<file path="src/rtl/console_uart_controller.sv">
// Console peripheral: register-mapped character FIFO drained by an 8N1 UART transmitter.
// Status (index 1) and occupancy (index 2) let software poll before writing.
module console_uart_controller #(
    parameter int CLKS_PER_BIT    = 16,
    parameter int FIFO_ADDR_WIDTH = 3
) (
    input  logic        clk,
    input  logic        reset,
    input  logic [6:0]  register_index,
    input  logic        register_read,
    input  logic        register_write,
    input  logic [15:0] register_write_value,
    output logic [15:0] register_read_value,
    output logic        uart_tx
);

    localparam int DEPTH  = 1 << FIFO_ADDR_WIDTH;
    localparam int BAUD_W = $clog2(CLKS_PER_BIT);

    localparam logic [BAUD_W-1:0]          BAUD_RELOAD = BAUD_W'(CLKS_PER_BIT - 1);
    localparam logic [BAUD_W-1:0]          BAUD_ONE    = BAUD_W'(1);
    localparam logic [FIFO_ADDR_WIDTH-1:0] PTR_ONE     = FIFO_ADDR_WIDTH'(1);
    localparam logic [FIFO_ADDR_WIDTH:0]   COUNT_ONE   = (FIFO_ADDR_WIDTH + 1)'(1);

    typedef enum logic [1:0] {
        ST_IDLE,
        ST_START,
        ST_DATA,
        ST_STOP
    } tx_state_t;

    logic [7:0]                 fifo_mem [DEPTH];
    logic [FIFO_ADDR_WIDTH-1:0] wr_ptr_reg, wr_ptr_next;
    logic [FIFO_ADDR_WIDTH-1:0] rd_ptr_reg, rd_ptr_next;
    logic [FIFO_ADDR_WIDTH:0]   count_reg, count_next;
    logic                       overflow_reg, overflow_next;

    tx_state_t                  state_reg, state_next;
    logic [BAUD_W-1:0]          baud_reg, baud_next;
    logic [2:0]                 bit_reg, bit_next;
    logic [7:0]                 shift_reg, shift_next;
    logic                       tx_reg, tx_next;

    logic push_req, push_ok, pop, clear_req, full, fifo_empty, tx_idle;

    // Count is one bit wider than the pointers, so its MSB alone means full.
    assign full       = count_reg[FIFO_ADDR_WIDTH];
    assign fifo_empty = (count_reg == '0);
    assign tx_idle    = fifo_empty && (state_reg == ST_IDLE);

    assign push_req  = register_write && (register_index == 7'd0);
    assign clear_req = register_write && (register_index == 7'd1) && register_write_value[2];
    assign push_ok   = push_req && (!full || pop);

    always_comb begin
        state_next = state_reg;
        baud_next  = baud_reg;
        bit_next   = bit_reg;
        shift_next = shift_reg;
        tx_next    = tx_reg;
        pop        = 1'b0;
        case (state_reg)
            ST_IDLE: begin
                tx_next = 1'b1;
                if (!fifo_empty) begin
                    pop        = 1'b1;
                    shift_next = fifo_mem[rd_ptr_reg];
                    state_next = ST_START;
                    baud_next  = BAUD_RELOAD;
                    tx_next    = 1'b0;
                end
            end
            ST_START: begin
                if (baud_reg == '0) begin
                    state_next = ST_DATA;
                    bit_next   = 3'd0;
                    baud_next  = BAUD_RELOAD;
                    tx_next    = shift_reg[0];
                end else begin
                    baud_next = baud_reg - BAUD_ONE;
                end
            end
            ST_DATA: begin
                if (baud_reg == '0) begin
                    baud_next  = BAUD_RELOAD;
                    shift_next = {1'b0, shift_reg[7:1]};
                    if (bit_reg == 3'd7) begin
                        state_next = ST_STOP;
                        tx_next    = 1'b1;
                    end else begin
                        bit_next = bit_reg + 3'd1;
                        tx_next  = shift_reg[1];
                    end
                end else begin
                    baud_next = baud_reg - BAUD_ONE;
                end
            end
            ST_STOP: begin
                if (baud_reg == '0) begin
                    // Chain straight into the next start bit when data is waiting.
                    if (!fifo_empty) begin
                        pop        = 1'b1;
                        shift_next = fifo_mem[rd_ptr_reg];
                        state_next = ST_START;
                        baud_next  = BAUD_RELOAD;
                        tx_next    = 1'b0;
                    end else begin
                        state_next = ST_IDLE;
                        tx_next    = 1'b1;
                    end
                end else begin
                    baud_next = baud_reg - BAUD_ONE;
                end
            end
            default: begin
                state_next = ST_IDLE;
                tx_next    = 1'b1;
            end
        endcase
    end

    always_comb begin
        wr_ptr_next   = wr_ptr_reg;
        rd_ptr_next   = rd_ptr_reg;
        count_next    = count_reg;
        overflow_next = overflow_reg;
        if (push_ok) begin
            wr_ptr_next = wr_ptr_reg + PTR_ONE;
        end
        if (pop) begin
            rd_ptr_next = rd_ptr_reg + PTR_ONE;
        end
        case ({push_ok, pop})
            2'b10:   count_next = count_reg + COUNT_ONE;
            2'b01:   count_next = count_reg - COUNT_ONE;
            default: count_next = count_reg;
        endcase
        // A dropped character outranks a simultaneous clear.
        if (push_req && !push_ok) begin
            overflow_next = 1'b1;
        end else if (clear_req) begin
            overflow_next = 1'b0;
        end
    end

    always_ff @(posedge clk) begin
        if (push_ok) begin
            fifo_mem[wr_ptr_reg] <= register_write_value[7:0];
        end
    end

    always_ff @(posedge clk or posedge reset) begin
        if (reset) begin
            wr_ptr_reg   <= '0;
            rd_ptr_reg   <= '0;
            count_reg    <= '0;
            overflow_reg <= 1'b0;
            state_reg    <= ST_IDLE;
            baud_reg     <= '0;
            bit_reg      <= 3'd0;
            shift_reg    <= 8'd0;
            tx_reg       <= 1'b1;
        end else begin
            wr_ptr_reg   <= wr_ptr_next;
            rd_ptr_reg   <= rd_ptr_next;
            count_reg    <= count_next;
            overflow_reg <= overflow_next;
            state_reg    <= state_next;
            baud_reg     <= baud_next;
            bit_reg      <= bit_next;
            shift_reg    <= shift_next;
            tx_reg       <= tx_next;
        end
    end

    assign uart_tx = tx_reg;

    always_comb begin
        register_read_value = 16'd0;
        if (register_read) begin
            case (register_index)
                7'd1:    register_read_value = {13'd0, overflow_reg, full, tx_idle};
                7'd2:    register_read_value = {{(15 - FIFO_ADDR_WIDTH){1'b0}}, count_reg};
                default: register_read_value = 16'd0;
            endcase
        end
    end

endmodule
</file>
<file path="config.mk">
export PLATFORM = asap7
export DESIGN_NAME = console_uart_controller
export DESIGN_NICKNAME = d
export VERILOG_FILES = /design/src/rtl/console_uart_controller.sv
export SDC_FILE = /design/constraint.sdc
export NUM_CORES = 1
export LEC_CHECK = 0
export BUFFER_PORTS_ARGS = -buffer_cell BUFx2_ASAP7_75t_R
export CELL_PAD_IN_SITES_DETAIL_PLACEMENT = 0
export CELL_PAD_IN_SITES_GLOBAL_PLACEMENT = 1
export CORE_MARGIN = 1.2
export CORE_UTILIZATION = 35
export CORNER = BC
export CTS_CLUSTER_DIAMETER = 10
export DETAILED_ROUTE_END_ITERATION = 6
export HOLD_SLACK_MARGIN = 5.0
export PLACE_DENSITY = 0.74
export SLEW_MARGIN = 30
export SYNTH_ARGS = -nofsm -noshare
export SYNTH_HDL_FRONTEND = slang
export SYNTH_SLANG_ARGS = --single-unit
</file>
<file path="constraint.sdc">
# times in ps, capacitances in fF
create_clock -name clk -period 230 [get_ports clk]
set_input_delay 0 -clock clk [delete_from_list [all_inputs] [get_ports clk]]
set_output_delay 0 -clock clk [all_outputs]
set_load 0.5 [all_outputs]
</file>
After elaboration in Yosys (flattened, before gate mapping) --
Memory sizes are Yosys's and may differ from the RTL's. Index checks and enable logic that the tools add are counted. W data, S select, Z words.
Storage, ports and cells: register bits 29, bits in writable memories 64, output and inout bits 17, word-level logic and storage cells 87, memories 1
Memories:
- fifo_mem | words 8, bits a word 8, rd ports 1, clocked after memory_dff 0, write ports 1, line 32 | logic [7:0] fifo_mem [DEPTH];
Operators by class: $add $sub $neg 6, equality and inequality tests 14, mux-type cells 35, reductions and logical operators 22
Operators by type and width (count):
- $mux W8 | 3
- $pmux W8 S3 | 1
- $mux W4 | 4
- $pmux W4 S2 | 2
- $mux W1 | 12
- $ne A2 B2 Y1 const B | 6
- $pmux W4 S3 | 1
- $mux W2 | 5
- $add A3 B1 Y3 const B | 3
- $mux W3 | 3
- $logic_not A4 Y1 | 2
- $pmux W2 S4 | 1
- $sub A4 B1 Y4 const B | 2
- $eq A7 B1 Y1 const B | 1
- $eq A7 B2 Y1 const B | 1
- $logic_not A7 Y1 | 1
- $eq A2 B2 Y1 const B | 3
- $logic_and A1 B1 Y1 | 6
- $pmux W3 S2 | 1
- $reduce_and A3 Y1 | 2
- $reduce_bool A2 Y1 | 3
- $reduce_and A5 Y1 | 1
- $add A4 B1 Y4 const B | 1
- $eq A2 B1 Y1 const B | 2
- 9 further kinds | 10

Depth between registers and ports, before layout --
Gate-level depths: netlist of run 1.
word-level depth 9, mapped depth 10, mapped depth without buffers 7

Least setup slack after synthesis of run 1 --
OpenSTA, ideal clock, no wires.
kind register -> register, start point reg count_reg[3], end point reg count_reg[2], library setup time 14.7 ps, arrival 234.6 ps, data required time 215.3 ps, slack -19.3 ps, cell stages (with the launch flop) 11, period minus slack after synthesis 249.3 ps, cells stage by stage DFFASRHQNx1 -> BUFx2 -> AND4x1 -> BUFx2 -> INVx1 -> AND3x1 -> BUFx2 -> FAx1 -> AND4x1 -> AO31x2 -> XNOR2x2
Between the ends: cells in the longest elaborated chain, start to end 8, elaborated cells between the ends (all ways) 11, those cells by class eq/ne: 2; mux: 4; reduce/logical: 5
RTL lines:
- from (decl) | line 35 | logic [FIFO_ADDR_WIDTH:0] count_reg, count_next;
- from (signal assigned) | line 166 | count_reg <= count_next;
- $logic_not A4 Y1 | line 48 | assign fifo_empty = (count_reg == '0);
- $mux W1 | line 65, 101
- $mux W1 | line 99 | if (baud_reg == '0) begin
- $pmux W1 S2 | line 62 | case (state_reg)
- $logic_or A1 B1 Y1 | line 53 | assign push_ok = push_req && (!full || pop);
- $logic_and A1 B1 Y1 | line 53
- $eq A2 B1 Y1 / $eq A2 B2 Y1 (equally long branches) | line 133 | case ({push_ok, pop})
- $pmux W4 S2 / $reduce_bool A2 Y1 (equally long branches)
Several ways; a longest one is shown, not always the timed one. A chain may end at the register's enable or synchronous reset.

Worst setup path in the final report of run 1 --
start point reg baud_reg[1], end point mem fifo_mem[1][5]
Between the ends: cells in the longest elaborated chain, start to end 7
RTL lines:
- from (decl) | line 39 | logic [BAUD_W-1:0] baud_reg, baud_next;
- from (signal assigned) | line 169 | baud_reg <= baud_next;
- $logic_not A4 Y1 | line 99
- $mux W1 | line 99
- $pmux W1 S2 | line 62
- $logic_or A1 B1 Y1 | line 53
- $logic_and A1 B1 Y1 | line 53
- $mux W1 | line 147 | if (push_ok) begin
- $mux W1 (implied by the code) | line 148 | fifo_mem[wr_ptr_reg] <= register_write_value[7:0];
- to (decl) | line 32
Every way passes these cells.

==> impl_metrics.tcl, run 1 <==
set metrics [dict create \
    grt_pass1_vias 4561 \
    coreArea_um2 200 \
    regArea_um2 29.7 \
    cts_resized 0 \
    dr.pass1.iters 3 \
    slew_headroom_pct 76.8 \
    wirelength_mm 1.30 \
    die_area_um2 279 \
    largest_reg_flops 64 \
    period_share_pct 97.9 \
    drtIter0Drc 107 \
    period_minus_slack_ps 225 \
    boundaryPins 44 \
    clk_path_buf_depth 2 \
    grt_pass1_wl_mm 2.12 \
    synth_largest_area_cell "DFFHQNx1" \
    initial_core_util_pct 35.8 \
    max-cap-violations 0 \
    total_leakage_power_nw 52.5 \
    synth_area_um2 71.6 \
    die_y_um 16.7 \
    track_usage_pct 5.80 \
    nets 669 \
    yosys.area.top_type_share_pct 26.1 \
    layout-drive-gt1-share_pct 31.4 \
    power_density_nw_per_um2 11400 \
    cp-start-kind "flop" \
    clkLatencyLatePin_ps 49 \
    max-vdd-ir-drop_mv 3.23 \
    die_x_um 16.7 \
    required_ps 278 \
    crit_fanout 16 \
    hpwl_um 903 \
    slew_viol_final 0 \
    overflow 0 \
    viasPerCell 6.41 \
    cp.arrival_ps 273 \
    end_kind "flop" \
    fill_cells 987 \
    finalClockSkew_ps 2.87 \
    setup_violations 0 \
    rsz0062_at_grt "false" \
    htreeDepth 3 \
    via_count 4805 \
    cts.sinks 93 \
    worstHoldPathType "input pin to flop" \
    p_total_uw 933 \
    drt-wirelength-per-cell_um 1.73 \
    syn_area_per_cell_um2 0.133 \
    synthCells 537 \
    whs_path_depth 5 \
    ys_seq_area_share_pct 41.4 \
    portBuffers 23 \
    detail-route-antenna-nets 0 \
    cts_made_buffers 9 \
    routabilityCongestion 0.542 \
    worst_pin_slew_ps 74.3 \
    clkTransAtPathRegs_ps 21 \
    final_util_pct 40.8 \
    fmax_ghz 4.44 \
    r2r_cells 6 \
    yosys_warnings 1 \
    hold_violations 0 \
    grt_max_degree 31 \
    cts-root-buf "BUFx4" \
    cts_tree "built" \
    antenna_cells 0 \
    ys_seq_elements 93 \
    drc_errors 0 \
    multi_input_area_um2 35.5 \
    worstSetupPathType "flop to flop" \
    synth_cell_type_count 40 \
    syn2layout_area_growth_pct 13.9 \
    status "completed" \
    row_count 52 \
    synthTopCellsByArea "DFFHQNx1 (26%), DFFASRHQNx1 (15%), NOR2x1 (9.0%), AO21x1 (8.3%), NAND2x1 (5.6%)" \
]
## routing by layer
layer	up-vias	wire length [um]	global-route usage (%)
M1	1963	-	-
M2	2643	528	12.8
M3	162	657	12.0
M4	37	65	1.14
M5	0	44	2.16
M6	0	0	0
M7	-	0	0
## synth_stat cells, drive strengths merged
cell type	count
AO21	84
NOR2	74
DFFHQN	64
INV	56
NAND2	46
BUF	42
OA211	31
DFFASRHQN	29
OR3	18
AND3	16
XNOR2	10
AND5	9
AND2	8
OAI21	8
AND4	6
OA21	5
OAI22	5
OR2	4
AO32	3
OA22	3
OR4	3
AO221	2
AO211	1
AO22	1
AO31	1
AOI211	1
AOI21	1
AOI22	1
FA	1
NAND3	1
OR5	1
TIEHI	1
TIELO	1
## per-stage QoR
stage	area [um2]	setup WS [ps]	hold WS, ps	setup TNS (ps)	cells
global route	81.6	0.0891	6.49	0	750
floorplan	73.4	-9.16	3.58	-9.16	576
finish	81.6	4.86	7.78	0	750
global placement	76.3	14.8	24.8	0	685
CTS	80.9	3.96	5.63	0	744
detailed placement	76.3	13.0	24.8	0	685
## layout by cell type (no fill, tap or decap), types with 9 or more instances in the layout
cell type,n
TIELOx1,12
DFFASRHQNx1,29
BUFx3,26
XNOR2x2,10
OR3x1,17
NAND2x1,46
OA211x2,31
NOR2x1,74
DFFHQNx1,64
TIEHIx1,29
AO21x2,17
BUFx4,9
BUFx2,67
AND3x1,16
INVx1,55
AO21x1,67
## layout make-up
class,count,share of cell area [%]
inverters,56,3.02
tie cells,41,2.20
flip-flops and latches,93,36.4
clock buffers,11,1.36
clock inverters,5,0.429
well taps,104,3.72
multi-input cells,344,43.5
repair buffers,96,9.40
## power breakdown
part	switching, mW	internal [mW]
logic	0.0260	0.0180
registers	0.000840	0.557
clock network	0.210	0.120
## path summary, 6_finish.rpt
check                                   startpoint                  endpoint  slack [ps]
min reg2reg                 bit_reg[2]$_DFFE_PP0P_    bit_reg[2]$_DFFE_PP0P_          41
max                          baud_reg[1]$_DFF_PP0_  fifo_mem[1][5]$_DFFE_PP_           5
max reg2reg                  baud_reg[1]$_DFF_PP0_  fifo_mem[1][5]$_DFFE_PP_           5
min                        register_write_value[1]  fifo_mem[6][1]$_DFFE_PP_           8
min in group asynchronous                    reset    bit_reg[2]$_DFFE_PP0P_           8
max in group asynchronous                    reset       uart_tx$_DFFE_PP1P_         188
## kinds of logic (layout without fill, tap and decap cells)
logic type | Yosys count | in the layout | share of synthesized area [%]
AOI/OAI and AO/OA | 147 | 147 | 21.6
xor gates and xnor gates | 10 | 10 | 2.24
adders and majority gates | 1 | 1 | 0.285
buffers and inverters | 98 | 168 | 8.90
DFF | 93 | 93 | 41.4
other | 2 | 41 | 0.122
and+or+nand+nor | 186 | 186 | 25.4
## what timing repair did
item,CTS,global route
setup buffers,0,6
endpoints found under the setup margin,0,5
hold buffers,43,0
endpoints found under the hold margin,94,0
## critical path, cell delays in order (launching register included)
cell and delay (ps):
DFFASRHQNx1 46, AND4x1 30, AO211x2 40, AND5x2 54, NOR2x1 13, AO21x1 17, BUFx2 13
No activity file was read; power rests on OpenSTA's default activity.
==> inputs of run 2 (changes only) <==
--- a/config.mk
+++ b/config.mk
@@ -15,6 +15,7 @@
 export DETAILED_ROUTE_END_ITERATION = 6
 export HOLD_SLACK_MARGIN = 5.0
 export PLACE_DENSITY = 0.74
+export SETUP_SLACK_MARGIN = 30.0
 export SLEW_MARGIN = 30
 export SYNTH_ARGS = -nofsm -noshare
 export SYNTH_HDL_FRONTEND = slang
==> run 2 against run 1 <==
Die area stayed put. Global-route usage is 0.16 points higher. Clock power is 9.7% higher. Via count is 1.4% higher. Utilization is 1.1 points higher. Worst setup slack better by 17 ps. Highest routed layer unchanged.
==> impl_metrics.tcl, run 2 (synthesis results as in run 1) <==
set metrics [dict create \
    slew_headroom_pct 74.9 \
    max-vdd-ir-drop_mv 3.94 \
    worst-r2r-setup-slack_ps 22 \
    multi_input_area_um2 35.9 \
    final_common_cell "NOR2x1" \
    path_cells "BUFx24 > NAND2x1 > OA211x2 > OR3x1 > AND4x1 > OR3x1" \
    finalClockSkew_ps 3.94 \
    dp.cells 681 \
    p_total_uw 966 \
    clk_path_buf_depth 2 \
    cp_slowest_stage_delay_ps 51 \
    cpMostUsedCell "OR3x1" \
    end_kind "flop" \
    coreArea_um2 200 \
    clkTransAtPathRegs_ps 21 \
    worstSetupPathType "flop to flop" \
    regArea_um2 29.7 \
    die_y_um 16.7 \
    viasPerCell 6.43 \
    fmax_ghz 4.81 \
    cts.sinks 93 \
    r2r-end "shift_reg[3]$_DFFE_PP0P_" \
    layout.cells.non_filler 758 \
    overflow 0 \
    max-cap-violations 0 \
    finalInstanceArea_um2 83.7 \
    r2r_cells 6 \
    portBuffers 23 \
    nets 677 \
    power_density_nw_per_um2 11500 \
    setup_violations 0 \
    die_x_um 16.7 \
    grt_pass1_vias 4621 \
    cts_made_buffers 9 \
    mostFrequentLayoutCells "NOR2x1 (74), AO21x1 (67), DFFHQNx1 (64), BUFx2 (61), INVx1 (55)" \
    drtIter0Drc 107 \
    grt_max_degree 55 \
    hold_end "fifo_mem[0][7]$_DFFE_PP_" \
    whs_path_depth 5 \
    largest_reg_flops 64 \
    detail-route-antenna-nets 0 \
    die_area_um2 279 \
    clkLatencyLatePin_ps 50 \
    crit_fanout 54 \
    cts_tree "built" \
    worstHoldPathType "input pin to flop" \
    wirelength_mm 1.34 \
    rsz0062_at_grt "true" \
    fill_cells 1008 \
    place_area_um2 76.4 \
    slowest_stage "DFFASRHQNx1" \
    track_usage_pct 5.96 \
    htreeDepth 3 \
    boundaryPins 44 \
    drc_errors 0 \
    total_leakage_power_nw 55.1 \
    via_count 4873 \
    antenna_cells 0 \
    row_count 52 \
    period_share_pct 90.5 \
    cp.arrival_ps 243 \
    period_minus_slack_ps 208 \
    routabilityCongestion 0.547 \
    syn2layout_area_growth_pct 16.9 \
    cp-start-kind "flop" \
    worst_pin_slew_ps 80.3 \
    hold_violations 0 \
    r2r-start "rd_ptr_reg[0]$_DFFE_PP0P_" \
    cts-root-buf "BUFx4" \
    dr.pass1.iters 2 \
    grt_pass1_wl_mm 2.18 \
    initial_core_util_pct 35.8 \
    hpwl_um 906 \
    required_ps 265 \
    slew_viol_final 0 \
    layout-drive-gt1-share_pct 32.9 \
    status "completed" \
    worstHoldStart "register_write_value[7]" \
    drt-wirelength-per-cell_um 1.77 \
]
## run 2: cell types whose count changed in the layout (fill, tap and decap cells not counted), sizes merged
cell / delta
BUF: +8
## run 2: layout make-up
type	count	area share, %
Timing Repair Buffer	104	11.0
Sequential cell	93	35.4
Tap cell	104	3.62
Clock inverter	5	0.488
Clock buffer	11	1.52
Tie cell	41	2.14
Inverter	56	2.94
Multi-Input combinational cell	344	42.9
## run 2: worst max-delay path, delay by kind of cell (launching register included)
kind | cells | cell delay (ps)
compound gates | 1 | 22
simple gates | 4 | 72
flops | 1 | 51
buf+inv | 1 | 26
## run 2: how the worst max path moves through the flow
| stage | from | end | slack (ps) | depth (start not counted) |
|---|---|---|---|---|
| 3_3_place_gp | state_reg[1]$_DFFE_PP0P_ | count_reg[2]$_DFFE_PP0P_ | 16 | 7 |
| 6_report | rd_ptr_reg[0]$_DFFE_PP0P_ | shift_reg[3]$_DFFE_PP0P_ | 22 | 6 |
| 5_1_grt | state_reg[0]$_DFFE_PP0P_ | count_reg[2]$_DFFE_PP0P_ | 18 | 7 |
| 2_1_floorplan | baud_reg[0]$_DFF_PP0_ | count_reg[2]$_DFFE_PP0P_ | -9 | 9 |
| 3_5_place_dp | state_reg[1]$_DFFE_PP0P_ | count_reg[2]$_DFFE_PP0P_ | 13 | 7 |
| 4_1_cts | state_reg[1]$_DFFE_PP0P_ | count_reg[2]$_DFFE_PP0P_ | 21 | 7 |
## run 2: stage by stage
stage          hold WS [ps]  worst slack (ps)  utilization (%)  TNS [ps]
3_5_place_dp           22.8              13.2             38.2         0
3_3_place_gp           22.5              15.6             38.2         0
6_report               7.12              21.9             41.8         0
4_1_cts                6.41              21.5             41.6         0
5_1_grt                6.93              17.6             41.8         0
2_1_floorplan          2.96             -9.16                -     -9.16
## run 2: repair_timing
action | in CTS | in global routing
setup buffers | 19 | 3
endpoints found under the hold margin | 94 | 0
cloned | 1 | 0
endpoints found under the setup margin | 73 | 68
hold buffers | 38 | 0
pin swaps | 10 | 2
resized for setup | 5 | 2
## run 2: layer usage
layer | up-vias | track usage (%) | routed length (um)
M7 | - | 0 | 0
M6 | 0 | 0 | 0
M5 | 0 | 2.06 | 40
M4 | 40 | 1.04 | 66
M3 | 173 | 12.7 | 695
M2 | 2681 | 12.9 | 538
M1 | 1979 | - | -
## run 2: report_power, final
part / internal (mW) / switching (mW)
combinational: 0.0189 / 0.0261
clock: 0.147 / 0.217
sequential: 0.557 / 0.000831
==> inputs of run 3 (changes only) <==
--- a/config.mk
+++ b/config.mk
@@ -5,6 +5,7 @@
 export SDC_FILE = /design/constraint.sdc
 export NUM_CORES = 1
 export LEC_CHECK = 0
+export ABC_AREA = 1
 export BUFFER_PORTS_ARGS = -buffer_cell BUFx2_ASAP7_75t_R
 export CELL_PAD_IN_SITES_DETAIL_PLACEMENT = 0
 export CELL_PAD_IN_SITES_GLOBAL_PLACEMENT = 1
@@ -14,7 +15,7 @@
 export CTS_CLUSTER_DIAMETER = 10
 export DETAILED_ROUTE_END_ITERATION = 6
 export HOLD_SLACK_MARGIN = 5.0
-export PLACE_DENSITY = 0.74
+export PLACE_DENSITY = 0.76
 export SETUP_SLACK_MARGIN = 30.0
 export SLEW_MARGIN = 30
 export SYNTH_ARGS = -nofsm -noshare
==> run 3 against run 2 <==
Combinational power grew 69%. Largest cell class unchanged. Synthesized cell count grew 25%. Critical path type unchanged. Design area grew 32%. Clock-buffer cell count is the same. Synthesized area grew 22%.
==> impl_metrics.tcl, run 3 <==
set metrics [dict create \
    status "completed" \
    wl_m3_mm 1.00 \
    viasPerCell 6.36 \
    pwr-share-clk_pct 36.4 \
    worstSetupPathType "flop to flop" \
    synth_largest_area_cell "DFFHQNx1" \
    cp.arrival_ps 271 \
    boundaryPins 44 \
    die_area_um2 331 \
    grt_pass1_wl_mm 2.89 \
    yosys.area.top_type_share_pct 21.4 \
    fill_cells 1150 \
    final_common_cell "INVx1" \
    syn2layout_area_growth_pct 26.6 \
    required_ps 274 \
    worst_pin_slew_ps 98.1 \
    p_seq_share_pct 56.1 \
    synthTopCellsByArea "DFFHQNx1 (21%), DFFASRHQNx1 (13%), NAND3x1 (11%), OAI21x1 (9.3%), NAND2x1 (9.2%)" \
    via_count 5893 \
    cts_tree "built" \
    hold_violations 0 \
    grt_pass1_vias 5487 \
    fmax_ghz 4.41 \
    final_util_pct 45.7 \
    clk_path_buf_depth 2 \
    slew_headroom_pct 69.4 \
    rsz0062_at_grt "true" \
    route.m4.wl_um 100 \
    antenna_cells 0 \
    mostFrequentLayoutCells "INVx1 (93), NAND2x1 (79), OAI21x1 (70), DFFHQNx1 (64), BUFx2 (59)" \
    dr.pass1.iters 2 \
    synth_area_um2 87.3 \
    wirelength_mm 1.82 \
    synthCells 672 \
    end_kind "flop" \
    synth_cell_type_count 37 \
    row_count 57 \
    drt-wirelength-per-cell_um 1.96 \
    cp-start-kind "flop" \
    setup_tns_ps 0 \
    hpwl_mm 1.19 \
    ys_seq_area_share_pct 34.0 \
    finalClockSkew_ps 5.62 \
    syn_area_per_cell_um2 0.130 \
    die_x_um 18.2 \
    wl_m2_um 683 \
    cts_made_buffers 9 \
    worstHoldPathType "input pin to flop" \
    max-vdd-ir-drop_mv 4.25 \
    slew_viol_final 0 \
    die_y_um 18.2 \
    cts.sinks 93 \
    layout-drive-gt1-share_pct 35.6 \
    drc_errors 0 \
    power_density_nw_per_um2 9100 \
    coreArea_um2 242 \
    nets 835 \
    yosys_warnings 1 \
    detail-route-antenna-nets 0 \
    portBuffers 23 \
    period_share_pct 98.6 \
    p_int_uw 715 \
    combPwrFrac_pct 7.5 \
    switching_share_pct 28.9 \
    largest_reg_flops 64 \
    routabilityCongestion 0.539 \
    overflow 0 \
    cts-root-buf "BUFx4" \
    htreeDepth 3 \
    async_flop_share_pct 31.2 \
    clkTransAtPathRegs_ps 22 \
    track_usage_pct 6.96 \
    ys.flop_type "DFFHQNx1" \
    synthMostInstantiatedCell "INVx1" \
    synthTopCellsByCount "INVx1 (97), NAND2x1 (92), OAI21x1 (70), DFFHQNx1 (64), NAND3x1 (61)" \
    drtIter0Drc 74 \
    layout_setup_ws_ps 3.11 \
    clkLatencyLatePin_ps 51 \
    initial_core_util_pct 36.1 \
    ys_seq_elements 93 \
    max-cap-violations 0 \
    setup_violations 0 \
    crit_fanout 7 \
    grt_max_degree 30 \
    dp_slack_ps 0.797 \
    period_minus_slack_ps 227 \
    total_leakage_power_nw 79.3 \
    switchingPower_uw 291 \
]
run 3: cell types whose count changed after synthesis, sizes merged, moves of 9 or more:
| cell | delta |
|---|---|
| XOR2 | +9 |
| NAND2 | +76 |
| OA211 | -30 |
| AND3 | -9 |
| AND5 | -9 |
| NAND3 | +60 |
| AO21 | -27 |
| INV | +43 |
| NOR2 | -52 |
| OR3 | -16 |
| XNOR2 | -9 |
| AOI21 | +26 |
| BUF | +11 |
| OAI21 | +62 |
run 3: what timing repair did:
item	4_1_cts	5_1_grt
hold buffers	36	0
endpoints found under the hold margin	96	0
pin swaps	46	39
setup buffers	21	11
resized for setup	82	26
gates cloned	7	1
endpoints found under the setup margin	81	81
run 3: stage by stage:
| stage | instances | hold WS [ps] | cell area, um2 | total power [mW] |
|---|---|---|---|---|
| floorplan | 711 | 8.97 | 89.5 | 0.629 |
| global placement | 834 | 13.9 | 93.7 | 0.635 |
| detailed placement | 834 | 14.1 | 93.7 | 0.635 |
| CTS | 914 | 6.16 | 108 | 1.01 |
| global route | 926 | 7.86 | 111 | 1.03 |
| finish | 926 | 9.04 | 111 | 1.01 |
run 3: worst paths after layout:
path	endpoint	depth (start not counted)	start	slack, ps
worst max-delay path	wr_ptr_reg[2]$_DFFE_PP0P_	10	state_reg[0]$_DFFE_PP0P_	3
worst min-delay path	fifo_mem[6][2]$_DFFE_PP_	5	register_write_value[2]	9
worst max register to register	wr_ptr_reg[2]$_DFFE_PP0P_	10	state_reg[0]$_DFFE_PP0P_	3
worst min register to register	bit_reg[1]$_DFFE_PP0P_	1	bit_reg[1]$_DFFE_PP0P_	39
max in group asynchronous	uart_tx$_DFFE_PP1P_	7	reset	190
min in group asynchronous	count_reg[2]$_DFFE_PP0P_	7	reset	13
run 3: power groups by stage:
stage	clock network, mW	logic, mW	registers (mW)
floorplan	0	0.0433	0.585
global placement	0	0.0496	0.586
detailed placement	0	0.0500	0.585
CTS	0.370	0.0752	0.564
global route	0.385	0.0803	0.564
finish	0.366	0.0759	0.564
run 3: layout make-up:
type                            count  area [um2]  area share, %
Clock buffer                       11        1.11           1.00
Clock inverter                      5       0.729          0.659
Inverter                           99        4.46           4.04
Multi-Input combinational cell    426        55.0           49.8
Sequential cell                    93        29.7           26.8
Tap cell                          114        3.32           3.01
Tie cell                           41        1.79           1.62
Timing Repair Buffer              137        14.5           13.1
run 3: layer usage:
layer | global-route usage, % | share of wire (%) | up-vias
M1 | - | - | 2328
M7 | 0 | 0 | -
M2 | 15.3 | 38 | 3319
M4 | 1.37 | 5.5 | 36
M6 | 0 | 0 | 0
M5 | 1.33 | 1.8 | 0
M3 | 15.5 | 55 | 210
run 3: critical path, stage by stage, from the launching register on:
cell	delay (ps)
DFFASRHQNx1	59
NAND2x1	23
OAI21x1	18
AOI21x1	19
BUFx3	21
NOR3x2	13
BUFx6f	19
BUFx6f	13
BUFx12f	16
NAND2x2	9
AOI21x1	7
run 3: cells by family (layout without fill, tap and decap cells):
kind of cell	after synthesis	in the layout	synth area share, %
adder cells (fa/ha/maj)	1	1	0.234
other	2	41	0.100
buffers and inverters	152	252	10.2
flip-flops	93	93	34.0
AO/OA/AOI/OAI	176	177	21.7
AND/OR/NAND/NOR	238	238	31.9
XOR/XNOR	10	10	1.85
